**config.mk**
```make
export PLATFORM = ihp-sg13g2
export DESIGN_NAME = sqrt_ctrl_param
export DESIGN_NICKNAME = d
export VERILOG_FILES = /design/src/rtl/sqrt_pkg.sv /design/src/rtl/sqrt_iter_counter.sv /design/src/rtl/sqrt_ctrl_param.sv
export SDC_FILE = /design/constraint.sdc
export NUM_CORES = 1
export LEC_CHECK = 0
export BUFFER_PORTS_ARGS = -buffer_cell sg13g2_buf_4
export CORE_AREA = 24 24 87 90
export CTS_CLUSTER_DIAMETER = 80
export DETAILED_ROUTE_END_ITERATION = 8
export DIE_AREA = 0 0 111 114
export PLACE_DENSITY_LB_ADDON = 0.08
export RECOVER_POWER = 100
export SYNTH_ARGS = -nofsm -noshare
export SYNTH_HDL_FRONTEND = slang
export SYNTH_SLANG_ARGS = --single-unit
```
**constraint.sdc**
```tcl
create_clock -name clk -period 0.8 [get_ports clk]
set_input_delay 0.08 -clock clk [delete_from_list [all_inputs] [get_ports clk]]
set_output_delay 0.08 -clock clk [all_outputs]
set_load 0.02 [all_outputs]
```
**src/rtl/sqrt_pkg.sv**
```systemverilog
// Shared types and helpers for the iterative square-root control path.
package sqrt_pkg;

    typedef enum logic [2:0] {
        IDLE = 3'd0,
        BOOT = 3'd1,
        CMP  = 3'd2,
        STEP = 3'd3,
        ADJ  = 3'd4,
        DONE = 3'd5
    } state_t;

    typedef enum logic {
        MODE_FLOOR = 1'b0,
        MODE_CEIL  = 1'b1
    } mode_t;

    // Largest root representable for a WIDTH-bit radicand: 2**(WIDTH/2)-1.
    function automatic int unsigned default_max_iter(input int unsigned width);
        return (32'd1 << (width / 32'd2)) - 32'd1;
    endfunction

endpackage

```
**src/rtl/sqrt_iter_counter.sv**
```systemverilog
// Saturating STEP counter with synchronous clear and terminal-count flag.
module sqrt_iter_counter #(
    parameter int unsigned MAX_ITER = 15,
    parameter int unsigned CNT_W    = 4
) (
    input  logic             clk,
    input  logic             rst,
    input  logic             i_clr,
    input  logic             i_inc,
    output logic [CNT_W-1:0] o_cnt,
    output logic             o_tc_c
);

    logic [CNT_W-1:0] r_cnt;

    assign o_tc_c = (r_cnt == CNT_W'(MAX_ITER));
    assign o_cnt  = r_cnt;

    // Clear wins over increment; increment is blocked at terminal count so the value never wraps.
    always_ff @(posedge clk or negedge rst) begin
        if (!rst) begin
            r_cnt <= '0;
        end else if (i_clr) begin
            r_cnt <= '0;
        end else if (i_inc && !o_tc_c) begin
            r_cnt <= r_cnt + CNT_W'(1);
        end
    end

endmodule

```
**src/rtl/sqrt_ctrl_param.sv**
```systemverilog
// Control FSM for the root/square register sqrt datapath: handshake, iteration bound, exact flag, ceil adjust.
module sqrt_ctrl_param
    import sqrt_pkg::*;
#(
    parameter int unsigned WIDTH    = 8,
    parameter int unsigned MAX_ITER = default_max_iter(WIDTH),
    parameter int unsigned CNT_W    = $clog2(MAX_ITER + 1)
) (
    input  logic             clk,
    input  logic             rst,
    input  logic             start_i,
    input  logic             mode_i,
    input  logic             cmp_le_i,
    input  logic             cmp_eq_i,
    output logic             boot_o,
    output logic             muxes_o,
    output logic             wr_root_o,
    output logic             wr_square_o,
    output logic             ready_o,
    output logic             busy_o,
    output logic             done_o,
    output logic             exact_o,
    output logic             err_o,
    output logic [CNT_W-1:0] iter_o
);

    state_t           r_state;
    state_t           w_state_nxt;
    mode_t            r_mode;
    mode_t            w_mode_nxt;
    logic             r_exact;
    logic             w_exact_nxt;
    logic             r_err;
    logic             w_err_nxt;
    logic             w_cnt_clr;
    logic             w_cnt_inc;
    logic             w_cnt_tc;
    logic [CNT_W-1:0] w_iter;
    logic             w_iter_zero;

    // Output strobes decoded from the next state so the registered copies track the current state.
    logic r_boot, r_muxes, r_wr_root, r_wr_square, r_ready, r_busy, r_done;
    logic w_boot, w_muxes, w_wr_root, w_wr_square, w_ready, w_busy, w_done;

    sqrt_iter_counter #(
        .MAX_ITER (MAX_ITER),
        .CNT_W    (CNT_W)
    ) u_iter_counter (
        .clk    (clk),
        .rst    (rst),
        .i_clr  (w_cnt_clr),
        .i_inc  (w_cnt_inc),
        .o_cnt  (w_iter),
        .o_tc_c (w_cnt_tc)
    );

    assign w_iter_zero = (w_iter == '0);

    // Next-state, flag updates and strobe decode.
    always_comb begin
        w_state_nxt = r_state;
        w_mode_nxt  = r_mode;
        w_exact_nxt = r_exact;
        w_err_nxt   = r_err;
        w_cnt_clr   = 1'b0;
        w_cnt_inc   = 1'b0;
        w_boot      = 1'b0;
        w_muxes     = 1'b0;
        w_wr_root   = 1'b0;
        w_wr_square = 1'b0;
        w_ready     = 1'b0;
        w_busy      = 1'b0;
        w_done      = 1'b0;

        case (r_state)
            IDLE: begin
                if (start_i) begin
                    w_state_nxt = BOOT;
                    w_mode_nxt  = mode_t'(mode_i);
                end
            end
            BOOT: begin
                w_cnt_clr   = 1'b1;
                w_exact_nxt = 1'b0;
                w_err_nxt   = 1'b0;
                w_state_nxt = CMP;
            end
            CMP: begin
                if (cmp_le_i) begin
                    if (!w_cnt_tc) begin
                        w_state_nxt = STEP;
                    end else begin
                        w_err_nxt   = 1'b1;
                        w_state_nxt = DONE;
                    end
                end else if (w_iter_zero) begin
                    // (0+1)^2 > N only when N is zero, which is a perfect square.
                    w_exact_nxt = 1'b1;
                    w_state_nxt = DONE;
                end else if ((r_mode == MODE_CEIL) && !r_exact) begin
                    w_state_nxt = ADJ;
                end else begin
                    w_state_nxt = DONE;
                end
            end
            STEP: begin
                w_cnt_inc   = 1'b1;
                // S == N before the step means the incremented root squares to N.
                w_exact_nxt = cmp_eq_i;
                w_state_nxt = CMP;
            end
            ADJ: begin
                w_state_nxt = DONE;
            end
            DONE: begin
                w_state_nxt = IDLE;
            end
            default: begin
                w_state_nxt = IDLE;
            end
        endcase

        case (w_state_nxt)
            IDLE: begin
                w_ready = 1'b1;
            end
            BOOT: begin
                w_busy      = 1'b1;
                w_boot      = 1'b1;
                w_wr_root   = 1'b1;
                w_wr_square = 1'b1;
            end
            CMP: begin
                w_busy  = 1'b1;
                w_muxes = 1'b1;
            end
            STEP: begin
                w_busy      = 1'b1;
                w_muxes     = 1'b1;
                w_wr_root   = 1'b1;
                w_wr_square = 1'b1;
            end
            ADJ: begin
                w_busy    = 1'b1;
                w_muxes   = 1'b1;
                w_wr_root = 1'b1;
            end
            DONE: begin
                w_done = 1'b1;
            end
            default: begin
                w_ready = 1'b0;
            end
        endcase
    end

    // State register.
    always_ff @(posedge clk or negedge rst) begin
        if (!rst) begin
            r_state <= IDLE;
        end else begin
            r_state <= w_state_nxt;
        end
    end

    // Latched mode and result flags.
    always_ff @(posedge clk or negedge rst) begin
        if (!rst) begin
            r_mode  <= MODE_FLOOR;
            r_exact <= 1'b0;
            r_err   <= 1'b0;
        end else begin
            r_mode  <= w_mode_nxt;
            r_exact <= w_exact_nxt;
            r_err   <= w_err_nxt;
        end
    end

    // Registered datapath and handshake strobes.
    always_ff @(posedge clk or negedge rst) begin
        if (!rst) begin
            r_boot      <= 1'b0;
            r_muxes     <= 1'b0;
            r_wr_root   <= 1'b0;
            r_wr_square <= 1'b0;
            r_ready     <= 1'b1;
            r_busy      <= 1'b0;
            r_done      <= 1'b0;
        end else begin
            r_boot      <= w_boot;
            r_muxes     <= w_muxes;
            r_wr_root   <= w_wr_root;
            r_wr_square <= w_wr_square;
            r_ready     <= w_ready;
            r_busy      <= w_busy;
            r_done      <= w_done;
        end
    end

    assign boot_o      = r_boot;
    assign muxes_o     = r_muxes;
    assign wr_root_o   = r_wr_root;
    assign wr_square_o = r_wr_square;
    assign ready_o     = r_ready;
    assign busy_o      = r_busy;
    assign done_o      = r_done;
    assign exact_o     = r_exact;
    assign err_o       = r_err;
    assign iter_o      = w_iter;

endmodule

```
After elaboration in Yosys (flattened, before gate mapping)
Index checks and enable logic that the tools add are counted.
Widths: inputs -> output; s select.
{"block": "totals", "ff_bits": 17, "in_bits": 6, "output_inout_bits": 13, "elab_cells": 68}
{"block": "classes", "addsub": 1, "eq_ne": 14, "mux": 23, "reduce_logical": 18}
{"cell": "$mux 1", "count": 15}
{"cell": "$eq 3x2->1 const B", "count": 4}
{"cell": "$pmux 3 s4", "count": 1}
{"cell": "$eq 3x3->1 const B", "count": 3}
{"cell": "$mux 3", "count": 3}
{"cell": "$mux 4", "count": 2}
{"cell": "$eq 3x1->1 const B", "count": 2}
{"cell": "$logic_not 3->1", "count": 2}
{"cell": "$ne 2x2->1 const B", "count": 3}
{"cell": "$reduce_and 3->1", "count": 2}
{"cell": "$reduce_or 3->1", "count": 2}
{"cell": "$add 4x1->4 const B", "count": 1}
{"cell": "$eq 4x4->1 const B", "count": 1}
{"cell": "$logic_not 4->1", "count": 1}
{"cell": "$reduce_bool 2->1", "count": 2}
{"cell": "$reduce_or 2->1", "count": 2}
{"cell": "$reduce_or 4->1", "count": 1}
{"cell": "$pmux 1 s3", "count": 1}
{"cell": "$reduce_bool 3->1", "count": 1}
{"cell": "$logic_and 1x1->1", "count": 2}
{"cell": "$logic_not 1->1", "count": 2}
{"cell": "$ne 2x1->1 const B", "count": 1}
{"cell": "$pmux 1 s2", "count": 1}
{"cell": "$reduce_and 2->1", "count": 1}

Longest topological paths before layout
Gate-level depths: netlist of the first run.
{"block": "logic_depth", "ltp_word": 9, "mapped_depth": 5, "ltp_nobuf": 4}

By module
Synthesis of the first run repeated with hierarchy kept, for this count alone.
{"block": "hier_totals", "hier_cells": 78, "hier_area_um2": 1442.4}
{"module": "sqrt_ctrl_param", "instances": 1, "cells_per_inst": 57, "area_per_inst_um2": 1085.0, "seq_area_each_um2": 636.9}
{"module": "sqrt_iter_counter", "instances": 1, "cells_per_inst": 21, "area_per_inst_um2": 357.4, "seq_area_each_um2": 196.0}

Worst setup path after synthesis of the first run
Ideal clock, no wire load.
{"block": "synth_path", "kind": "register to register", "start": "register u_iter_counter.r_cnt[0], in the netlist u_iter_counter.o_cnt[0]", "end": "register r_done, in the netlist done_o", "setup_time_ns": 0.117, "arrival_ns": 0.797, "t_required_ns": 0.683, "setup_slack_ns": -0.114, "path_stages_with_launch": 4, "path_buffers": 0, "period_less_slack_ns": 0.914, "path_cell_list": "dfrbpq_1 -> nand4_1 -> a21oi_2 -> a21o_1"}
{"block": "synth_via", "elab_chain_len": 6, "elab_cells_between_ends": 8, "cone_classes": "eq/ne (2); mux (5); reduce/logical (1)"}
{"item": "start: declaration", "line": "sqrt_iter_counter.sv:14", "rtl": "logic [CNT_W-1:0] r_cnt;"}
{"item": "start signal: assignment", "line": "sqrt_iter_counter.sv:26", "rtl": "r_cnt <= r_cnt + CNT_W'(1);"}
{"item": "$eq 4x4->1 / $logic_not 4->1 (equally long branches)", "line": "sqrt_iter_counter.sv:16, sqrt_ctrl_param.sv:57"}
{"item": "$mux 3 / $mux 1 (equally long branches)", "line": "sqrt_ctrl_param.sv:90, sqrt_ctrl_param.sv:96"}
{"item": "$mux 3 *", "line": "sqrt_ctrl_param.sv:89", "rtl": "if (cmp_le_i) begin"}
{"item": "$pmux 3 s4 *", "line": "sqrt_ctrl_param.sv:75", "rtl": "case (r_state)"}
{"item": "$eq 3x3->1 *", "line": "sqrt_ctrl_param.sv:123", "rtl": "case (w_state_nxt)"}
{"item": "$mux 1 *", "line": "sqrt_ctrl_param.sv:123"}
{"item": "via w_done", "line": "sqrt_ctrl_param.sv:43", "rtl": "logic w_boot, w_muxes, w_wr_root, w_wr_square, w_ready, w_busy, w_done;"}
{"item": "end signal: assignment", "line": "sqrt_ctrl_param.sv:196", "rtl": "r_done <= w_done;"}
{"item": "end: declaration", "line": "sqrt_ctrl_param.sv:42", "rtl": "logic r_boot, r_muxes, r_wr_root, r_wr_square, r_ready, r_busy, r_done;"}
Mark *: on every way through the listed nets, which the timed path passes. The rest lies on a longest branch.
A chain may end at the register's enable or synchronous reset.

Final worst setup path of the first run
{"block": "layout_path", "start": "register u_iter_counter.r_cnt[0], in the netlist u_iter_counter.o_cnt[0]", "end": "register u_iter_counter.r_cnt[2], in the netlist u_iter_counter.o_cnt[2]"}
{"block": "layout_via", "elab_chain_len": 4, "elab_cells_between_ends": 7, "cone_classes": "add/sub (1); eq/ne (1); mux (2); reduce/logical (3)"}
{"item": "branches (longest 4 deep; another with $add 4x1->4)"}
Several ways; the timed one is not identified. The select of a mux whose other input is x is not followed.

==> metrics.md, run 1 <==
| Metric | Value |
|---|---|
| Status | `finished with violations` |
| Failing checks | `negative setup slack` |
| Final hold vios | `0` |
| Most frequent cells in the layout | `buf_1, buf_2, dfrbpq_1` |
| GPL Wtd Cong | `a little under 0.5` |
| Fillers | `239` |
| Setup violators final | `8` |
| PD cells | `1858 nW/µm²` |
| Die H | `about 110 µm` |
| Worst hold start | `mode_i` |
| Core Region | `3803 µm²` |
| Tapcell Cnt | `0` |
| H-tree depth | `2` |
| Crit path time final | `887.8 ps` |
| CP max stage delay | `200 ps` |
| Cts hold-fix bufs | `0` |
| Root buffer cell | `buf_2` |
| ANT nets after route | `0` |
| Worst Setup End Kind | `flip-flop` |
| Reg power frac | `51.8%` |
| Initial core utilization | `36.74%` |
| Worst skew pair latency | `190 ps` |
| Synth cell types | `23` |
| IO Port Bufs | `18` |
| TritonCTS clock tree | `built` |
| Max-fanout violation count | `0` |
| Critical path startpoint category | `flip-flop` |
| Gate power share | `38.4%` |
| Mapped Cells | `76` |
| RSZ-0062 raised after global routing | `yes` |
| Most common cell after layout, fill and taps aside | `buf_1` |
| Sw Share | `30.69%` |
| Switching pwr | `0.001058 W` |
| Vias/cell | `5.627` |
| Part of the cycle the worst path needs | `111.0%` |
| Yosys warns | `1` |
| Final #Nets | `131` |
| Final Max Tran Viols | `0` |
| Final worst slack | `-87.82 ps` |
| CTS Buf Count | `5` |
| Leak pwr | `129.7 nW` |
| HP Class | `input pin to flip-flop` |
| Clk pwr share | `9.9%` |
| DR vias | `a little over 700` |
| Post-Route WL | `2967 µm` |
| Int Power | `0.002390 W` |
| Worst-Margin Slew | `between 200 and 250 ps` |
| Synth-to-Final Area Change | `32.86%` |
| Drt initial violations | `71` |
| GRT Total Usage | `3.279%` |
| Reg2reg start | `u_iter_counter.o_cnt[0]` |
| Max VDD drop | `about 25000 µV` |
| CTS max path bufs | `2` |
| CP Launch Point | `u_iter_counter.o_cnt[0]` |
| Post-synthesis cell area | `1397 µm²` |
| HPWL after DPL | `around 2200 µm` |
| IO Pins | `19` |
| Worst-path cell chain | `buf_2, buf_2, nand3_1, o21ai_1, a22oi_1` |
| Crit Path Class | `flip-flop to flip-flop` |
| CP arrival | `950 ps` |
| Power, Total | `~0.0034 W` |
| Slew headroom | `91.20%` |
| Fin cells | `126` |
| Worst path slowest cell | `dfrbpq_2` |
| Worst Clk Skew | `15.52 ps` |
| Syn Area/Cell | `18.38 µm²` |
| Inserted Diodes | `0` |
| Synth Net Count | `between 80 and 90` |
| Grt total ovfl | `0` |
| Max cap viols | `0` |
| Pre-Repair DR Iteration Count | `4` |
| Vias in the first global route | `around 710` |
| Layout cell share with drive strength beyond 1 | `26.19%` |
| Most used cell, CP | `buf_2` |
| FMAX | `roughly 1100 MHz` |
| DRC Markers | `0` |
| DP Cell Count | `approximately 110` |
| Clock transition at path regs | `50 ps` |
| Pin count of the biggest net entering global routing | `9` |
| Seq/Total Area, Yosys | `59.62%` |
| Global-route wire length before repair | `between 4000 and 5000 µm` |
| Die width | `111 µm` |
| Max FO, Critical Path | `7` |
| Top FF cell, synth | `dfrbpq_1` |
| Synthesized flop and latch total | `17` |
| Sink Count | `17` |
| Rows | `16` |
| Routed len/inst | `23.55 µm` |
| Die footprint | `approximately 13000 µm²` |
| Worst Path Required | `860 ps` |
| Initial antenna violation count | `0` |
[stage by stage]
step                cell area [µm²]  util [%]  setup TNS (ps)  setup slack, ps  hold slack (ps)
floorplan                      1404         -          -70.48           -25.25            177.0
global placement               1794     47.19          -206.0           -59.02            268.9
CTS                            1878     49.38          -189.1           -38.43            63.53
detailed placement             1794     47.19          -409.8           -95.77            269.6
global route                   1856     48.81           -1153           -137.6            74.21
finish                         1856     48.81          -296.3           -87.82            86.25
[worst max-delay path, delay by kind of cell (launching register included)]
kind	cells	cell delay, ps
buf+inv	2	190
flops	1	200
compound gates	2	250
simple gates	1	120
[area by class of cell]
| class | instances | area [µm²] | area share (%) |
|---|---|---|---|
| Timing Repair Buffer | 44 | 377.4 | 20.33 |
| Clock buffer | 5 | 45.36 | 2.444 |
| Clock inverter | 3 | 16.33 | 0.8798 |
| Inverter | 8 | 43.55 | 2.346 |
| Multi-Input combinational cell | 49 | 531.6 | 28.64 |
| Sequential cell | 17 | 841.9 | 45.36 |
[power by group through the flow]
| stage | sequential, W | clock (W) | combinational [W] |
|---|---|---|---|
| floorplan | 0.00194 | 0 | 0.000610 |
| global placement | 0.00179 | 0 | 0.00137 |
| detailed placement | 0.00181 | 0 | 0.00135 |
| CTS | 0.00179 | 0.000347 | 0.00138 |
| global route | 0.00181 | 0.000389 | 0.00146 |
| finish | 0.00179 | 0.000340 | 0.00132 |
[metal layers]
metal | vias up | track usage (%) | routed length (µm)
Metal5 | - | 0 | 0
Metal4 | 0 | 0 | 39
Metal3 | 12 | 5.598 | 1330
Metal1 | 373 | - | -
Metal2 | 324 | 7.790 | 1596
[cell families (layout without fill, tap and decap cells)]
family	Yosys count	in the layout	synth area share, %
muxes	3	3	4.026
buffers and inverters	10	60	5.455
DFF	17	17	59.62
and+or+nand+nor	26	26	16.49
AOI/OAI and AO/OA	20	20	14.41
[final timing paths]
kind	end	slack [ps]	cells after the start
max in group asynchronous	boot_o	400	2
min reg2reg	r_mode	320	1
min in group asynchronous	exact_o	100	1
min	r_mode	90	2
max reg2reg	u_iter_counter.o_cnt[2]	-90	5
max	u_iter_counter.o_cnt[2]	-90	5
[synth_stat cells, drive strengths merged (2+ instances only)]
cell | number | share of area, %
dfrbpq | 17 | 60
o21ai | 10 | 6.5
inv | 8 | 3.1
nor2 | 7 | 3.6
a21oi | 5 | 3.6
nand2 | 4 | 2.1
a22oi | 3 | 2.3
mux2 | 3 | 4.0
nand2b | 3 | 2.3
nand3 | 3 | 1.9
buf | 2 | 2.3
nor2b | 2 | 1.3
nor4 | 2 | 1.6
or2 | 2 | 1.3
[flip-flops by register name (all words and copies together), names as in the netlist]
name / cells
muxes_o: 1
busy_o: 1
wr_square_o: 1
done_o: 1
exact_o: 1
ready_o: 1
err_o: 1
u_iter_counter.o_cnt: 4
boot_o: 1
wr_root_o: 1
r_mode: 1
r_state: 3
[timing repair]
action	CTS	global route
gates resized for setup	2	11
hold endpoints to repair	0	0
endpoints found under the setup margin	10	16
pin swaps	1	11
setup buffers	0	5
Power figures use the tool's default switching activity.
==> run 2, diff against run 1 <==
Settings changed: CTS_BUF_LIST from default to sg13g2_buf_4.
==> run 2 against run 1 <==
  * The run still ends with negative setup slack unresolved
  * Maximum frequency is 4.1% higher
  * Critical path depth increased by 1
  * Routed wire length shrank 2.7%
  * Register-to-register slack improved by 30 ps
  * Sequential share of layout area fell by 0.67 points
==> metrics.md, run 2 (synthesis gave the netlist of run 1 again) <==
| Metric | Value |
|---|---|
| Status | `finished with violations` |
| Failing checks | `negative setup slack` |
| Crit path time final | `853.0 ps` |
| Inserted Diodes | `0` |
| GPL Wtd Cong | `0.4915` |
| Reg2reg end | `u_iter_counter.o_cnt[0]` |
| GRT Total Usage | `3.344%` |
| Die width | `111 µm` |
| Clock transition at path regs | `40 ps` |
| Worst hold start | `mode_i` |
| HPWL after DPL | `2168 µm` |
| Routed len/inst | `22.92 µm` |
| Max FO, Critical Path | `5` |
| IO Pins | `19` |
| RSZ-0062 raised after global routing | `yes` |
| Sink Count | `17` |
| Worst skew pair latency | `around 180 ps` |
| Max FFs per register | `4` |
| Setup TNS | `-212.9 ps` |
| Max VDD drop | `~29000 µV` |
| Final #Nets | `131` |
| CP arrival | `a little over 900 ps` |
| HP Class | `input pin to flip-flop` |
| DRC Markers | `0` |
| Power, Total | `0.003534 W` |
| Worst Clk Skew | `5.810 ps` |
| Final worst slack | `-53.00 ps` |
| Most frequent cells in the layout | `buf_1, dfrbpq_1, inv_1, buf_4, o21ai_1` |
| Max cap viols | `0` |
| ANT nets after route | `0` |
| Hold path cells | `2` |
| FMAX | `1172 MHz` |
| Root buffer cell | `buf_4` |
| TritonCTS clock tree | `built` |
| Reg2reg start | `u_iter_counter.o_cnt[0]` |
| Critical path startpoint category | `flip-flop` |
| Cts hold-fix bufs | `0` |
| Tapcell Cnt | `0` |
| DP Cell Count | `between 100 and 150` |
| Global-route wire length before repair | `4413 µm` |
| Rows | `16` |
| Post-Route WL | `2888 µm` |
| Setup slack, reg-to-reg | `-50 ps` |
| Pre-Repair DR Iteration Count | `4` |
| CTS max path bufs | `2` |
| Hold Path Sink | `r_mode` |
| Most common cell after layout, fill and taps aside | `buf_1` |
| Worst-Margin Slew | `221.8 ps` |
| Max-fanout violation count | `0` |
| Pin count of the biggest net entering global routing | `9` |
| Reg2reg path depth | `6` |
| DR vias | `703` |
| Die footprint | `12650 µm²` |
| Grt total ovfl | `0` |
| Leak pwr | `128.4 nW` |
| Vias in the first global route | `721` |
| CTS Buf Count | `5` |
| IO Port Bufs | `18` |
| Die H | `~110 µm` |
| Worst Path Required | `870 ps` |
| Initial core utilization | `36.74%` |
| Utilization after layout | `49.43%` |
| Layout cell share with drive strength beyond 1 | `24.60%` |
| Core Region | `3803 µm²` |
| PD cells | `roughly 1900 nW/µm²` |
| Setup violators final | `9` |
| H-tree depth | `2` |
| Fin cells | `around 130` |
| Part of the cycle the worst path needs | `106.6%` |
| Initial antenna violation count | `0` |
| Slew headroom | `91.15%` |
| Worst Setup End Kind | `flip-flop` |
| Final Max Tran Viols | `0` |
| Pre-CTS WS | `-95.77 ps` |
| Drt initial violations | `62` |
| Synth-to-Final Area Change | `34.55%` |
| Crit Path Class | `flip-flop to flip-flop` |
| Vias/cell | `5.579` |
| Final hold vios | `0` |
[run 2: how the worst max path moves through the flow]
| stage | from | to | slack, ps |
|---|---|---|---|
| 3_3_place_gp | u_iter_counter.o_cnt[1] | done_o | -60 |
| 3_5_place_dp | u_iter_counter.o_cnt[1] | done_o | -100 |
| 5_1_grt | u_iter_counter.o_cnt[0] | done_o | -120 |
| 6_report | u_iter_counter.o_cnt[0] | u_iter_counter.o_cnt[0] | -50 |
| 4_1_cts | u_iter_counter.o_cnt[1] | err_o | -40 |
| 2_1_floorplan | u_iter_counter.o_cnt[0] | done_o | -30 |
[run 2: layout make-up]
type / count / area (µm²)
Inverter: 8 / 43.55
Clock buffer: 5 / 72.58
Timing Repair Buffer: 44 / 375.6
Clock inverter: 3 / 16.33
Fill cell: 238 / 1923
Multi-Input combinational cell: 49 / 531.6
Sequential cell: 17 / 840.1
[run 2: power breakdown]
part	switching [W]	internal, W
Sequential	0.000121	0.00167
Combinational	0.000713	0.000587
Clock	0.000205	0.000241
[run 2: worst max-delay path, cell delays in order (launching register included)]
cell and delay [ps]:
dfrbpq_2 190, buf_2 70, nand4_1 90, buf_2 130, buf_1 90, a21oi_2 60, mux2_2 100
[run 2: through the flow]
step / instance area [µm²] / hold WS [ps]
final: 1880 / 88.69
after global routing: 1880 / 87.91
after floorplan: 1404 / 177.0
after CTS: 1905 / 73.46
after global placement: 1794 / 268.9
after detailed placement: 1794 / 269.6
[run 2: timing repair]
item / in CTS / in global routing
setup endpoints to repair: 10 / 16
pin swaps: 2 / 9
gates resized for setup: 2 / 8
setup buffers: 0 / 5
[run 2: metal layers]
metal   part of all wire, %  wire length [µm]  global-route usage (%)
Metal3                   46              1319                   5.683
Metal2                   51              1476                   7.983
Metal5                    0                 0                       0
Metal4                  3.2                92                       0
